==> config.mk <==
export PLATFORM = asap7
export DESIGN_NAME = bb1_port_sched
export DESIGN_NICKNAME = d
export VERILOG_FILES = /design/src/rtl/bb1_port_sched.sv
export SDC_FILE = /design/constraint.sdc
export NUM_CORES = 1
export LEC_CHECK = 0
export CAP_MARGIN = 30
export CORE_UTILIZATION = 40
export CORNER = TC
export DETAILED_ROUTE_END_ITERATION = 8
export DONT_BUFFER_PORTS = 1
export GPL_TIMING_DRIVEN = 0
export PLACE_DENSITY = 0.62
export SYNTH_ARGS = -nofsm -noshare
export SYNTH_HDL_FRONTEND = slang
export SYNTH_SLANG_ARGS = --single-unit
==> constraint.sdc <==
# times in ps, capacitances in fF
create_clock -name clk -period 1140 [get_ports clk]
set_clock_uncertainty 5 [all_clocks]
set_input_delay 171 -clock clk [delete_from_list [all_inputs] [get_ports clk]]
set_output_delay 171 -clock clk [all_outputs]
set_load 2 [all_outputs]
==> src/rtl/bb1_port_sched.sv <==
// Cycle scheduler for one K1802BB1 4x4 multiport register RAM: rotating-priority
// conflict-free grants, registered active-low port controls, read data two cycles after grant.
module bb1_port_sched (
  input  logic        clk,
  input  logic        reset,
  input  logic [3:0]  req_valid,
  input  logic [3:0]  req_write,
  input  logic [7:0]  req_addr,
  input  logic [15:0] req_wdata,
  output logic [3:0]  req_ready,
  output logic [3:0]  rsp_valid,
  output logic [15:0] rsp_rdata,
  output logic [3:0]  nEC,
  output logic [3:0]  nW,
  output logic [3:0]  nR,
  output logic [7:0]  ADDR,
  output logic [15:0] nDO,
  input  logic [15:0] nDI,
  output logic        nCI
);

  logic [1:0]  ptr_q, ptr_d;
  logic [3:0]  grant;
  logic [3:0]  wr_busy, rd_busy;
  logic [1:0]  idx, reg_sel;
  logic [1:0]  addr_arr [4];

  logic [3:0]  nec_q, nec_d;
  logic [3:0]  nw_q, nw_d;
  logic [3:0]  nr_q, nr_d;
  logic [7:0]  addr_q, addr_d;
  logic [15:0] ndo_q, ndo_d;
  logic [3:0]  rd_pend_q, rd_pend_d;
  logic [3:0]  rsp_valid_q, rsp_valid_d;
  logic [15:0] rsp_rdata_q, rsp_rdata_d;

  always_comb begin
    for (int unsigned i = 0; i < 4; i++) begin
      addr_arr[i] = req_addr[2*i +: 2];
    end
  end

  // Visit requesters from ptr; a register already written this cycle blocks
  // everything, one already read blocks only writes.
  always_comb begin
    grant   = '0;
    wr_busy = '0;
    rd_busy = '0;
    ptr_d   = ptr_q;
    idx     = '0;
    reg_sel = '0;
    if (!reset) begin
      for (int unsigned k = 0; k < 4; k++) begin
        idx     = ptr_q + 2'(k);
        reg_sel = addr_arr[idx];
        if (req_valid[idx]) begin
          if (req_write[idx]) begin
            if (!wr_busy[reg_sel] && !rd_busy[reg_sel]) begin
              grant[idx]       = 1'b1;
              wr_busy[reg_sel] = 1'b1;
              ptr_d            = idx + 2'd1;
            end
          end else if (!wr_busy[reg_sel]) begin
            grant[idx]       = 1'b1;
            rd_busy[reg_sel] = 1'b1;
            ptr_d            = idx + 2'd1;
          end
        end
      end
    end
  end

  always_comb begin
    nec_d       = '1;
    nw_d        = '1;
    nr_d        = '1;
    addr_d      = addr_q;
    ndo_d       = '1;
    rd_pend_d   = grant & ~req_write;
    rsp_valid_d = rd_pend_q;
    rsp_rdata_d = rsp_rdata_q;
    for (int unsigned i = 0; i < 4; i++) begin
      if (grant[i]) begin
        nec_d[i]        = 1'b0;
        addr_d[2*i +: 2] = addr_arr[i];
        if (req_write[i]) begin
          nw_d[i]          = 1'b0;
          ndo_d[4*i +: 4]  = ~req_wdata[4*i +: 4];
        end else begin
          nr_d[i] = 1'b0;
        end
      end
      if (rd_pend_q[i]) begin
        rsp_rdata_d[4*i +: 4] = ~nDI[4*i +: 4];
      end
    end
  end

  always_ff @(posedge clk) begin
    if (reset) begin
      ptr_q       <= '0;
      nec_q       <= '1;
      nw_q        <= '1;
      nr_q        <= '1;
      addr_q      <= '0;
      ndo_q       <= '1;
      rd_pend_q   <= '0;
      rsp_valid_q <= '0;
      rsp_rdata_q <= '0;
    end else begin
      ptr_q       <= ptr_d;
      nec_q       <= nec_d;
      nw_q        <= nw_d;
      nr_q        <= nr_d;
      addr_q      <= addr_d;
      ndo_q       <= ndo_d;
      rd_pend_q   <= rd_pend_d;
      rsp_valid_q <= rsp_valid_d;
      rsp_rdata_q <= rsp_rdata_d;
    end
  end

  assign req_ready = grant;
  assign rsp_valid = rsp_valid_q;
  assign rsp_rdata = rsp_rdata_q;
  assign nEC       = nec_q;
  assign nW        = nw_q;
  assign nR        = nr_q;
  assign ADDR      = addr_q;
  assign nDO       = ndo_q;
  assign nCI       = 1'b0;

endmodule

**After elaboration in Yosys (flattened, before gate mapping)**

Cells that the tools add are included.

- $add $sub $neg: 6
- Magnitude comparators: 19
- Bitwise operators: 29
- Reductions and logical operators: 24
- Muxes and demuxes: 123

Operators by type and width:

| kind | count |
|---|---|
| 4-bit two-way mux | 41 |
| 2-bit two-way mux | 22 |
| 4-bit NOT | 9 |
| 1-bit two-way mux | 34 |
| 1-bit binary-select mux with 2-bit select | 15 |
| 4-bit bitwise OR | 7 |
| 2-bit by 3-bit less-than comparator with 1-bit output, second input constant | 8 |
| 2-bit binary-select mux with 2-bit select | 4 |
| 1-bit demux with 2-bit select | 7 |
| 2-bit by 1-bit greater-or-equal comparator with 1-bit output, second input constant | 7 |
| 3-bit greater-or-equal comparator, second input constant | 4 |
| 2-bit NOT with 3-bit output | 4 |
| 3-bit OR reduction | 4 |
| 1-bit logical AND | 10 |
| 2-bit by 1-bit adder with 2-bit output, second input constant | 4 |
| 1-bit NOT | 8 |
| 2-bit OR reduction | 4 |
| 1-bit zero test | 6 |
| 2-bit adder, second input constant | 2 |
| 4-bit AND | 1 |

- Output and inout bits: 61
- Register bits after elaboration: 62
- Bits of input ports: 50

**Depth between registers and ports, before layout**

Gate-level depths: netlist of run 1.

- Word-level depth: 38
- Depth in mapped cells: 16

**Worst setup path before layout of run 1**

Ideal clock, no wire load.

- Kind: in2out
- Start point: input port req_addr[1]
- End point: output port req_ready[1]
- Stages on the path: 13
- Data arrival time: 549.5 ps
- Slack: 414.5 ps
- Path through: AND2x2 AO211x2 OA211x2 BUFx3 AO221x1 AO32x1 BUFx3 AO31x2 AO32x1 OA211x2 OA21x2 OA21x2 BUFx6f

- Cells in the longest elaborated chain, start to end: 35
- Elaborated cells on any way between the ends: 98

Ends and longest elaborated chain:

| item | line | RTL |
|---|---|---|
| from (decl) | 8 | `input logic [7:0] req_addr,` |
| 2-bit binary-select mux with 2-bit select | 55 | `reg_sel = addr_arr[idx];` |
| 2-bit two-way mux (not written as such) (2 in a row) | 55 |  |
| 2-bit by 3-bit less-than comparator with 1-bit output (not written as such) or 2-bit by 1-bit greater-or-equal comparator with 1-bit output (tied branches) | 60, 65 |  |
| 1-bit logical AND (not written as such) | 60, 65 |  |
| 1-bit two-way mux (not written as such) | 60, 65 |  |
| 1-bit demux with 2-bit select | 60, 65 |  |
| 4-bit two-way mux | 63 | `end else if (!wr_busy[reg_sel]) begin` |
| 4-bit two-way mux | 57 | `if (req_write[idx]) begin` |
| (+18 left out) | -- |  |
| 1-bit binary-select mux with 2-bit select | 58, 63 |  |
| 1-bit two-way mux (not written as such) | 58, 63 |  |
| 1-bit zero test | -- |  |
| 1-bit logical AND | 58 | `if (!wr_busy[reg_sel] && !rd_busy[reg_sel]) begin` |
| 4-bit two-way mux | 58 |  |
| 4-bit two-way mux | 57 |  |
| 4-bit two-way mux (*) | 56 | `if (req_valid[idx]) begin` |
| 4-bit two-way mux (*) | 52 | `if (!reset) begin` |
| to (decl) | 10 | `output logic [3:0] req_ready,` |

Every way passes the cells marked *; elsewhere a longest branch is shown, timed or not. The select of a mux whose other input is x is not followed.

**Worst setup path after layout of run 1**

- Start point: register ptr_q[0]
- End point: output port req_ready[3]

- Cells in the longest elaborated chain, start to end: 36
- Elaborated cells on any way between the ends: 141

Ends and longest elaborated chain:

| item | line | RTL |
|---|---|---|
| from (decl) | 22 | `logic [1:0] ptr_q, ptr_d;` |
| from (signal assigned) | 111 | `ptr_q <= ptr_d;` |
| 2-bit NOT with 3-bit output (not written as such) | 55 |  |
| 2-bit binary-select mux with 2-bit select | 55 |  |
| 2-bit two-way mux (not written as such) (2 in a row) | 55 |  |
| 2-bit by 3-bit less-than comparator with 1-bit output (not written as such) or 2-bit by 1-bit greater-or-equal comparator with 1-bit output (tied branches) | 60, 65 |  |
| 1-bit logical AND (not written as such) | 60, 65 |  |
| 1-bit two-way mux (not written as such) | 60, 65 |  |
| 1-bit demux with 2-bit select | 60, 65 |  |
| 4-bit two-way mux | 63 |  |
| (+19 left out) | -- |  |
| 1-bit binary-select mux with 2-bit select | 58, 63 |  |
| 1-bit two-way mux (not written as such) | 58, 63 |  |
| 1-bit zero test | -- |  |
| 1-bit logical AND | 58 |  |
| 4-bit two-way mux | 58 |  |
| 4-bit two-way mux | 57 |  |
| 4-bit two-way mux (*) | 56 |  |
| 4-bit two-way mux (*) | 52 |  |

Marks and branches as above.

==> results of run 1 <==
power breakdown:
part | switching (W) | total, W | leakage, nW | internal [W]
clock | 0.0000224 | 0.0000595 | 2.98 | 0.0000371
sequential | 0.00000527 | 0.0000934 | 13.6 | 0.0000881
combinational | 0.000152 | 0.000272 | 38.7 | 0.000121
total | 0.000179 | 0.000425 | 55.3 | 0.000246
cells by family after synthesis:
family	Yosys count
other	1
buffers and inverters	149
DFF	62
AOI/OAI and AO/OA	164
and+or+nand+nor	165
xor gates and xnor gates	2
metrics by stage:
stage	power (W)	setup WS (ps)	util (%)	area [sq um]
after detailed placement	0.000367	389	42.9	67.3
after floorplan	0.000339	415	-	64.6
final	0.000425	378	44.3	69.5
after global placement	0.000365	391	42.9	67.3
after global routing	0.000441	362	44.3	69.5
after CTS	0.000425	382	44.3	69.5
how the worst min path moves through the flow:
stage | end | slack (ps) | cells after the start
after global placement | rsp_valid[1]$_SDFF_PP0_ | 75 | 2
final | rsp_valid[3]$_SDFF_PP0_ | 71 | 2
after CTS | rsp_valid[3]$_SDFF_PP0_ | 71 | 2
after global routing | rsp_valid[3]$_SDFF_PP0_ | 73 | 2
after floorplan | rsp_valid[0]$_SDFF_PP0_ | 72 | 2
after detailed placement | rsp_valid[3]$_SDFF_PP0_ | 75 | 2
cell type report:
class                           instances  area [sq um]
Tap cell                               92          2.68
Clock buffer                           16          2.23
Buffer                                 34          3.21
Inverter                              115          5.09
Multi-Input combinational cell        331          38.2
Sequential cell                        62          18.1
Fill cell                             796          87.4
Tie cell                                1        0.0437
layer usage:
layer	global-route usage, %	routed length [um]	vias to the layer above
M7	0	0	-
M5	2.58	56	0
M4	3.46	185	68
M1	-	-	1880
M6	0	0	0
M2	18.7	568	2624
M3	15.9	684	366
state kept, by name, summed over array words and instances (netlist names):
| signal | cells |
|---|---|
| nW | 4 |
| rd_pend_q | 4 |
| rsp_rdata | 16 |
| nR | 4 |
| rsp_valid | 4 |
| ADDR | 8 |
| ptr_q | 2 |
| nEC | 4 |
| nDO | 16 |
worst register-to-register path: stages, from the launching register on:
cell	delay, ps
DFFHQNx1	66
INVx1	25
BUFx3	33
BUFx2	38
AO211x2	38
AO22x1	29
AOI221x1	48
OR2x2	47
OA211x2	34
AO22x1	33
OA211x2	49
OA21x2	35
OA21x2	29
BUFx6f	22
AND2x4	21
synth_stat cells (3+ instances only):
| master | number | area (sq um) |
|---|---|---|
| INVx1 | 112 | 4.90 |
| DFFHQNx1 | 62 | 18.1 |
| OA211x2 | 58 | 6.77 |
| NAND2x1 | 52 | 4.55 |
| AND2x2 | 27 | 2.36 |
| OR4x1 | 24 | 2.45 |
| AO211x2 | 21 | 4.90 |
| OA21x2 | 20 | 2.04 |
| NOR2x1 | 19 | 1.66 |
| BUFx2 | 18 | 1.31 |
| AO21x1 | 17 | 1.49 |
| AND3x1 | 13 | 1.14 |
| OR3x1 | 13 | 1.14 |
| AOI21x1 | 10 | 1.17 |
| AO221x1 | 9 | 1.31 |
| BUFx6f | 8 | 1.17 |
| AO31x2 | 7 | 1.63 |
| BUFx3 | 7 | 0.612 |
| OAI21x1 | 5 | 0.583 |
| OR2x2 | 5 | 0.437 |
| AO32x1 | 4 | 0.467 |
| NAND2x2 | 4 | 0.583 |
| AND4x1 | 3 | 0.306 |
| AO22x1 | 3 | 0.394 |
| NAND3x1 | 3 | 0.481 |
| OAI22x1 | 3 | 0.437 |
==> results.ini, run 1 <==
[status]
status=complete, no violations

[power_and_ir_drop]
leakagePower_nw=55.3
ir_drop_mv=1.30
powerDensity_nw_per_um2=6120

[worst_setup_path]
crit_end=req_ready[3]
crit_slowest_cell=DFFHQNx1
worstSetupStartpointType=flip-flop
cp_top_family=compound AO/OA/AOI/OAI gates
rr_worst_depth=14
critPathArrivalTime_ps=586
crit_path_cell_trace=INVx1 -> BUFx3 -> BUFx2 -> AO211x2 -> AO22x1 -> AOI221x1 -> OR2x2 -> OA211x2 -> AO22x1 -> OA211x2 -> OA21x2 -> OA21x2 -> BUFx6f
regToRegStartpoint=ptr_q[0]$_SDFFE_PP0P_
critPathLaunch=ptr_q[0]$_SDFFE_PP0P_
r2r_end=rd_pend_q[3]$_SDFF_PP0_
critPathCaptureType=primary output
critPathBufInv=4
criticalPathCategory=flip-flop to primary output
cp_num_cells=13
slowest_delay_ps=66
required_ps=964
r2r_slack_ps=584
cp_max_fo=10

[synthesis]
ys_ff_latch=62
yosys.area_share.xor_xnor_pct=0.497
synth-simple-area-share_pct=23.8
syn_area_sq_um=64.6
synth_comb_area_leader=compound AO/OA/AOI/OAI gates
synth_seq_area_share_pct=28.0
syn_area_per_cell_sq_um=0.119
synth_fa_ha_area_share_pct=0
async_reset_ff_share_pct=0
synth_flop_cell=DFFHQNx1
synth_nets=593
yosysUniqueCellTypes=37
ys_warn_count=1
synth_compound_area_share_pct=34.8
synthCells=543

[global_routing]
grt_pass1_wl_mm=2.27
grt_overflow=0
grt_pass1_vias=4437
grt_usage_pct=8.32
grt_max_degree=11

[cts]
clock_latency_ps=60
clk_transition_reported_paths_ps=21
cts_max_path_buffers=2
cts_hold_buf=0
cts_tree=done
cts_resized=0
ctsHtreeMaxLevel=3
post-cts-setup-buffers=0
cts_sinks=62
cts-root-buf=BUFx4
numCtsBuffers=9

[drt]
drt_iter0_drc=139
routed_wl_mm=1.50
vias=4938
drc=0
routed_via_density=7.59
drt-pass1-iter-count=4
wl_per_cell_um=2.30
ant_nets=0

[timing]
rsz0062_at_grt=false
slew_violations=0
setup_viol=0
hold_viol_final=0
tns_ps=0
finalCritPeriodShare_pct=66.8
fmax_mhz=1310
slew_headroom_pct=72.8
fin_crit_ps=762
hold_slack_ps=71.2
tightestPinTransition_ps=86.9

[floorplanning]
die_area_sq_um=216
rows=46
die_x_um=14.7
ioPinCount=111
fp.dieH_um=14.7
core_area_sq_um=157
initial_core_util_pct=41.2

[min_path]
min_from=rd_pend_q[3]$_SDFF_PP0_
hold_path.class=flip-flop to flip-flop

[cells_and_area]
final_cells=651
final_common_cell=INVx1
diodes=0
drive_gt1_share_pct=36.1
mostFrequentLayoutCells=INVx1 (112), DFFHQNx1 (62), OA211x2 (58)
syn_to_final_growth_pct=7.61
nets=604

[placed_design]
placed_cells=635
dpl.hpwl_mm=1.24
portBuffers=0
place_congestion=0.596

[flow_run]
maxCapViolCount=0

Power figures use the tool's default switching activity.
==> run 2, diff against run 1 <==
Settings changed: PLACE_DENSITY 0.62 to 0.64.
Clock period 1140 ps to 646 ps, I/O delays scaled along.
==> results.ini, run 2 (synthesized netlist as in run 1, its figures left out) <==
[status]
status=finished with violations
violations=setup timing

[worst_setup_path]
criticalPathCategory=flip-flop to primary output
worstSetupStartpointType=flip-flop
r2r_end=ADDR[7]$_SDFFE_PP0P_
critPathCaptureType=primary output
r2r_slack_ps=111  ; -474 ps
required_ps=544  ; -420 ps
rr_worst_depth=14  ; unchanged
critPathArrivalTime_ps=545  ; -40 ps
regToRegStartpoint=ptr_q[1]$_SDFF_PP0_
cp_max_fo=10  ; unchanged

[global_routing]
grt_max_degree=11  ; unchanged
grt_pass1_wl_mm=2.29  ; +0.97%
grt_use_m4_pct=3.09  ; -0.37 points
grt_usage_pct=8.43  ; +0.10 points
grt.busiest_layer=M2
m3_usage_pct=16.7  ; +0.79 points
grt_overflow=0  ; unchanged
grt_pass1_vias=4672  ; +5.3%
m2_usage_pct=18.3  ; -0.35 points

[timing]
hold_viol_final=0  ; unchanged
fin_ws_ps=-1.14  ; -379 ps
fmax_mhz=1550
setup_viol=1  ; +1
fin_crit_ps=647
hold_slack_ps=20.8  ; -50.3 ps
slew_violations=0  ; unchanged
finalCritPeriodShare_pct=100
rsz0062_at_grt=true
tightestPinTransition_ps=68.8  ; -18.1 ps
slew_headroom_pct=78.5  ; +5.7 points

[power_and_ir_drop]
powerDensity_nw_per_um2=10900  ; +79%
ir_drop_mv=2.24  ; +72%
leakagePower_nw=60.9  ; +10%

[cells_and_area]
diodes=0  ; unchanged
nets=624  ; +3.3%
mostFrequentLayoutCells=INVx1 (111), DFFHQNx1 (62), OA211x2 (58)
final_common_cell=INVx1
nFillCells=801  ; +0.63%
multiInputGateArea_sq_um=38.4  ; +0.53%
drive_gt1_share_pct=39.9  ; +3.8 points
syn_to_final_growth_pct=12.3
register_area_sq_um=18.1  ; unchanged
final_cells=671  ; +3.1%

[cts]
numCtsBuffers=9  ; unchanged
cts_tree=done
ctsHtreeMaxLevel=3  ; unchanged
cts-root-buf=BUFx4
cts_sinks=62  ; unchanged
cts_max_path_buffers=2  ; unchanged
clock_latency_ps=61  ; about the same
clk_transition_reported_paths_ps=21  ; about the same

[floorplanning]
die_x_um=14.7  ; unchanged
rows=46  ; unchanged
die_area_sq_um=216  ; unchanged
ioPinCount=111  ; unchanged
initial_core_util_pct=41.2  ; unchanged
fp.dieH_um=14.7  ; unchanged
core_area_sq_um=157  ; unchanged

[drt]
routed_wl_mm=1.50  ; +0.20%
routed_via_density=7.31  ; -3.6%
vias=4906  ; -0.65%
drc=0  ; unchanged
ant_nets=0  ; unchanged
drt_iter0_drc=127  ; -8.6%
drt-pass1-iter-count=4  ; unchanged
wl_per_cell_um=2.23  ; -2.8%

[min_path]
hold_path.class=input pin to flip-flop
hold_end=nW[1]$_SDFF_PP1_
min_from=req_write[1]
hold_depth=1  ; -1

[placed_design]
dpl.hpwl_mm=1.21  ; -1.7%
place_congestion=0.576  ; -3.4%
pre_cts_slack_ps=34.4  ; -354 ps
portBuffers=0  ; unchanged
placed_cells=635  ; unchanged

[flow_run]
maxCapViolCount=0  ; unchanged

run 2: cell types whose count changed in the layout (fill, tap and decap cells not counted), moves of 2 or more:
| cell | before | now |
|---|---|---|
| BUFx2 | 20 | 17 |
| NAND2x1 | 52 | 50 |
| BUFx4f | 2 | 5 |
| AO22x1 | 3 | 0 |
| BUFx3 | 7 | 21 |
| AO22x2 | 0 | 3 |
| BUFx12f | 0 | 5 |
| NAND2x2 | 4 | 6 |
run 2: critical path: stages, from the launching register on:
cell and delay [ps]:
DFFHQNx1 60, BUFx6f 30, BUFx12f 23, BUFx12f 20, OA211x2 34, OR4x1 42
AO221x1 44, AO31x2 41, AO31x2 24, AO32x1 35, OA211x2 45, OA21x2 30
OA21x2 26, BUFx6f 22
run 2: final cells by class:
type	count	area share (%)
plain buffers	32	5.49
clock buffers	16	3.08
inverters	115	7.08
multi-input cells	331	52.9
flip-flops and latches	62	24.9
well taps	92	3.70
tie cells	1	0.0603
repair buffers	22	2.75
run 2: how the worst max path moves through the flow:
stage	from	endpoint	cells past startpoint
after floorplan	req_addr[1]	req_ready[1]	13
after global placement	ptr_q[0]$_SDFFE_PP0P_	req_ready[3]	13
after detailed placement	ptr_q[0]$_SDFFE_PP0P_	req_ready[3]	13
after CTS	ptr_q[1]$_SDFF_PP0_	req_ready[3]	14
after global routing	ptr_q[1]$_SDFF_PP0_	req_ready[3]	14
final	ptr_q[1]$_SDFF_PP0_	req_ready[3]	13
run 2: timing repair:
| item | in CTS | in global routing |
|---|---|---|
| setup buffers | 19 | 2 |
| pin swaps | 16 | 6 |
| hold buffers | 0 | 0 |
| endpoints found under the setup margin | 4 | 4 |
| cloned | 0 | 1 |
| resized for setup | 22 | 6 |
run 2: routing by layer:
| layer | up-vias | routed length [um] |
|---|---|---|
| M7 | - | 0 |
| M6 | 0 | 0 |
| M5 | 0 | 69 |
| M4 | 74 | 180 |
| M3 | 331 | 697 |
| M2 | 2581 | 551 |
| M1 | 1920 | - |
run 2: power by group:
group / switching, W / leakage (nW) / internal, W
clock: 0.0000399 / 2.98 / 0.0000654
combinational: 0.000276 / 44.3 / 0.000247
sequential: 0.00000962 / 13.6 / 0.000155
run 2: through the flow:
step / utilization (%) / total power [W] / area, sq um / TNS [ps]
4_1_cts: 46.0 / 0.000786 / 72.1 / 0
3_5_place_dp: 42.9 / 0.000647 / 67.3 / 0
6_report: 46.2 / 0.000794 / 72.5 / -1.14
3_3_place_gp: 42.9 / 0.000643 / 67.3 / 0
2_1_floorplan: - / 0.000597 / 64.6 / 0
5_1_grt: 46.2 / 0.000821 / 72.5 / -52.0
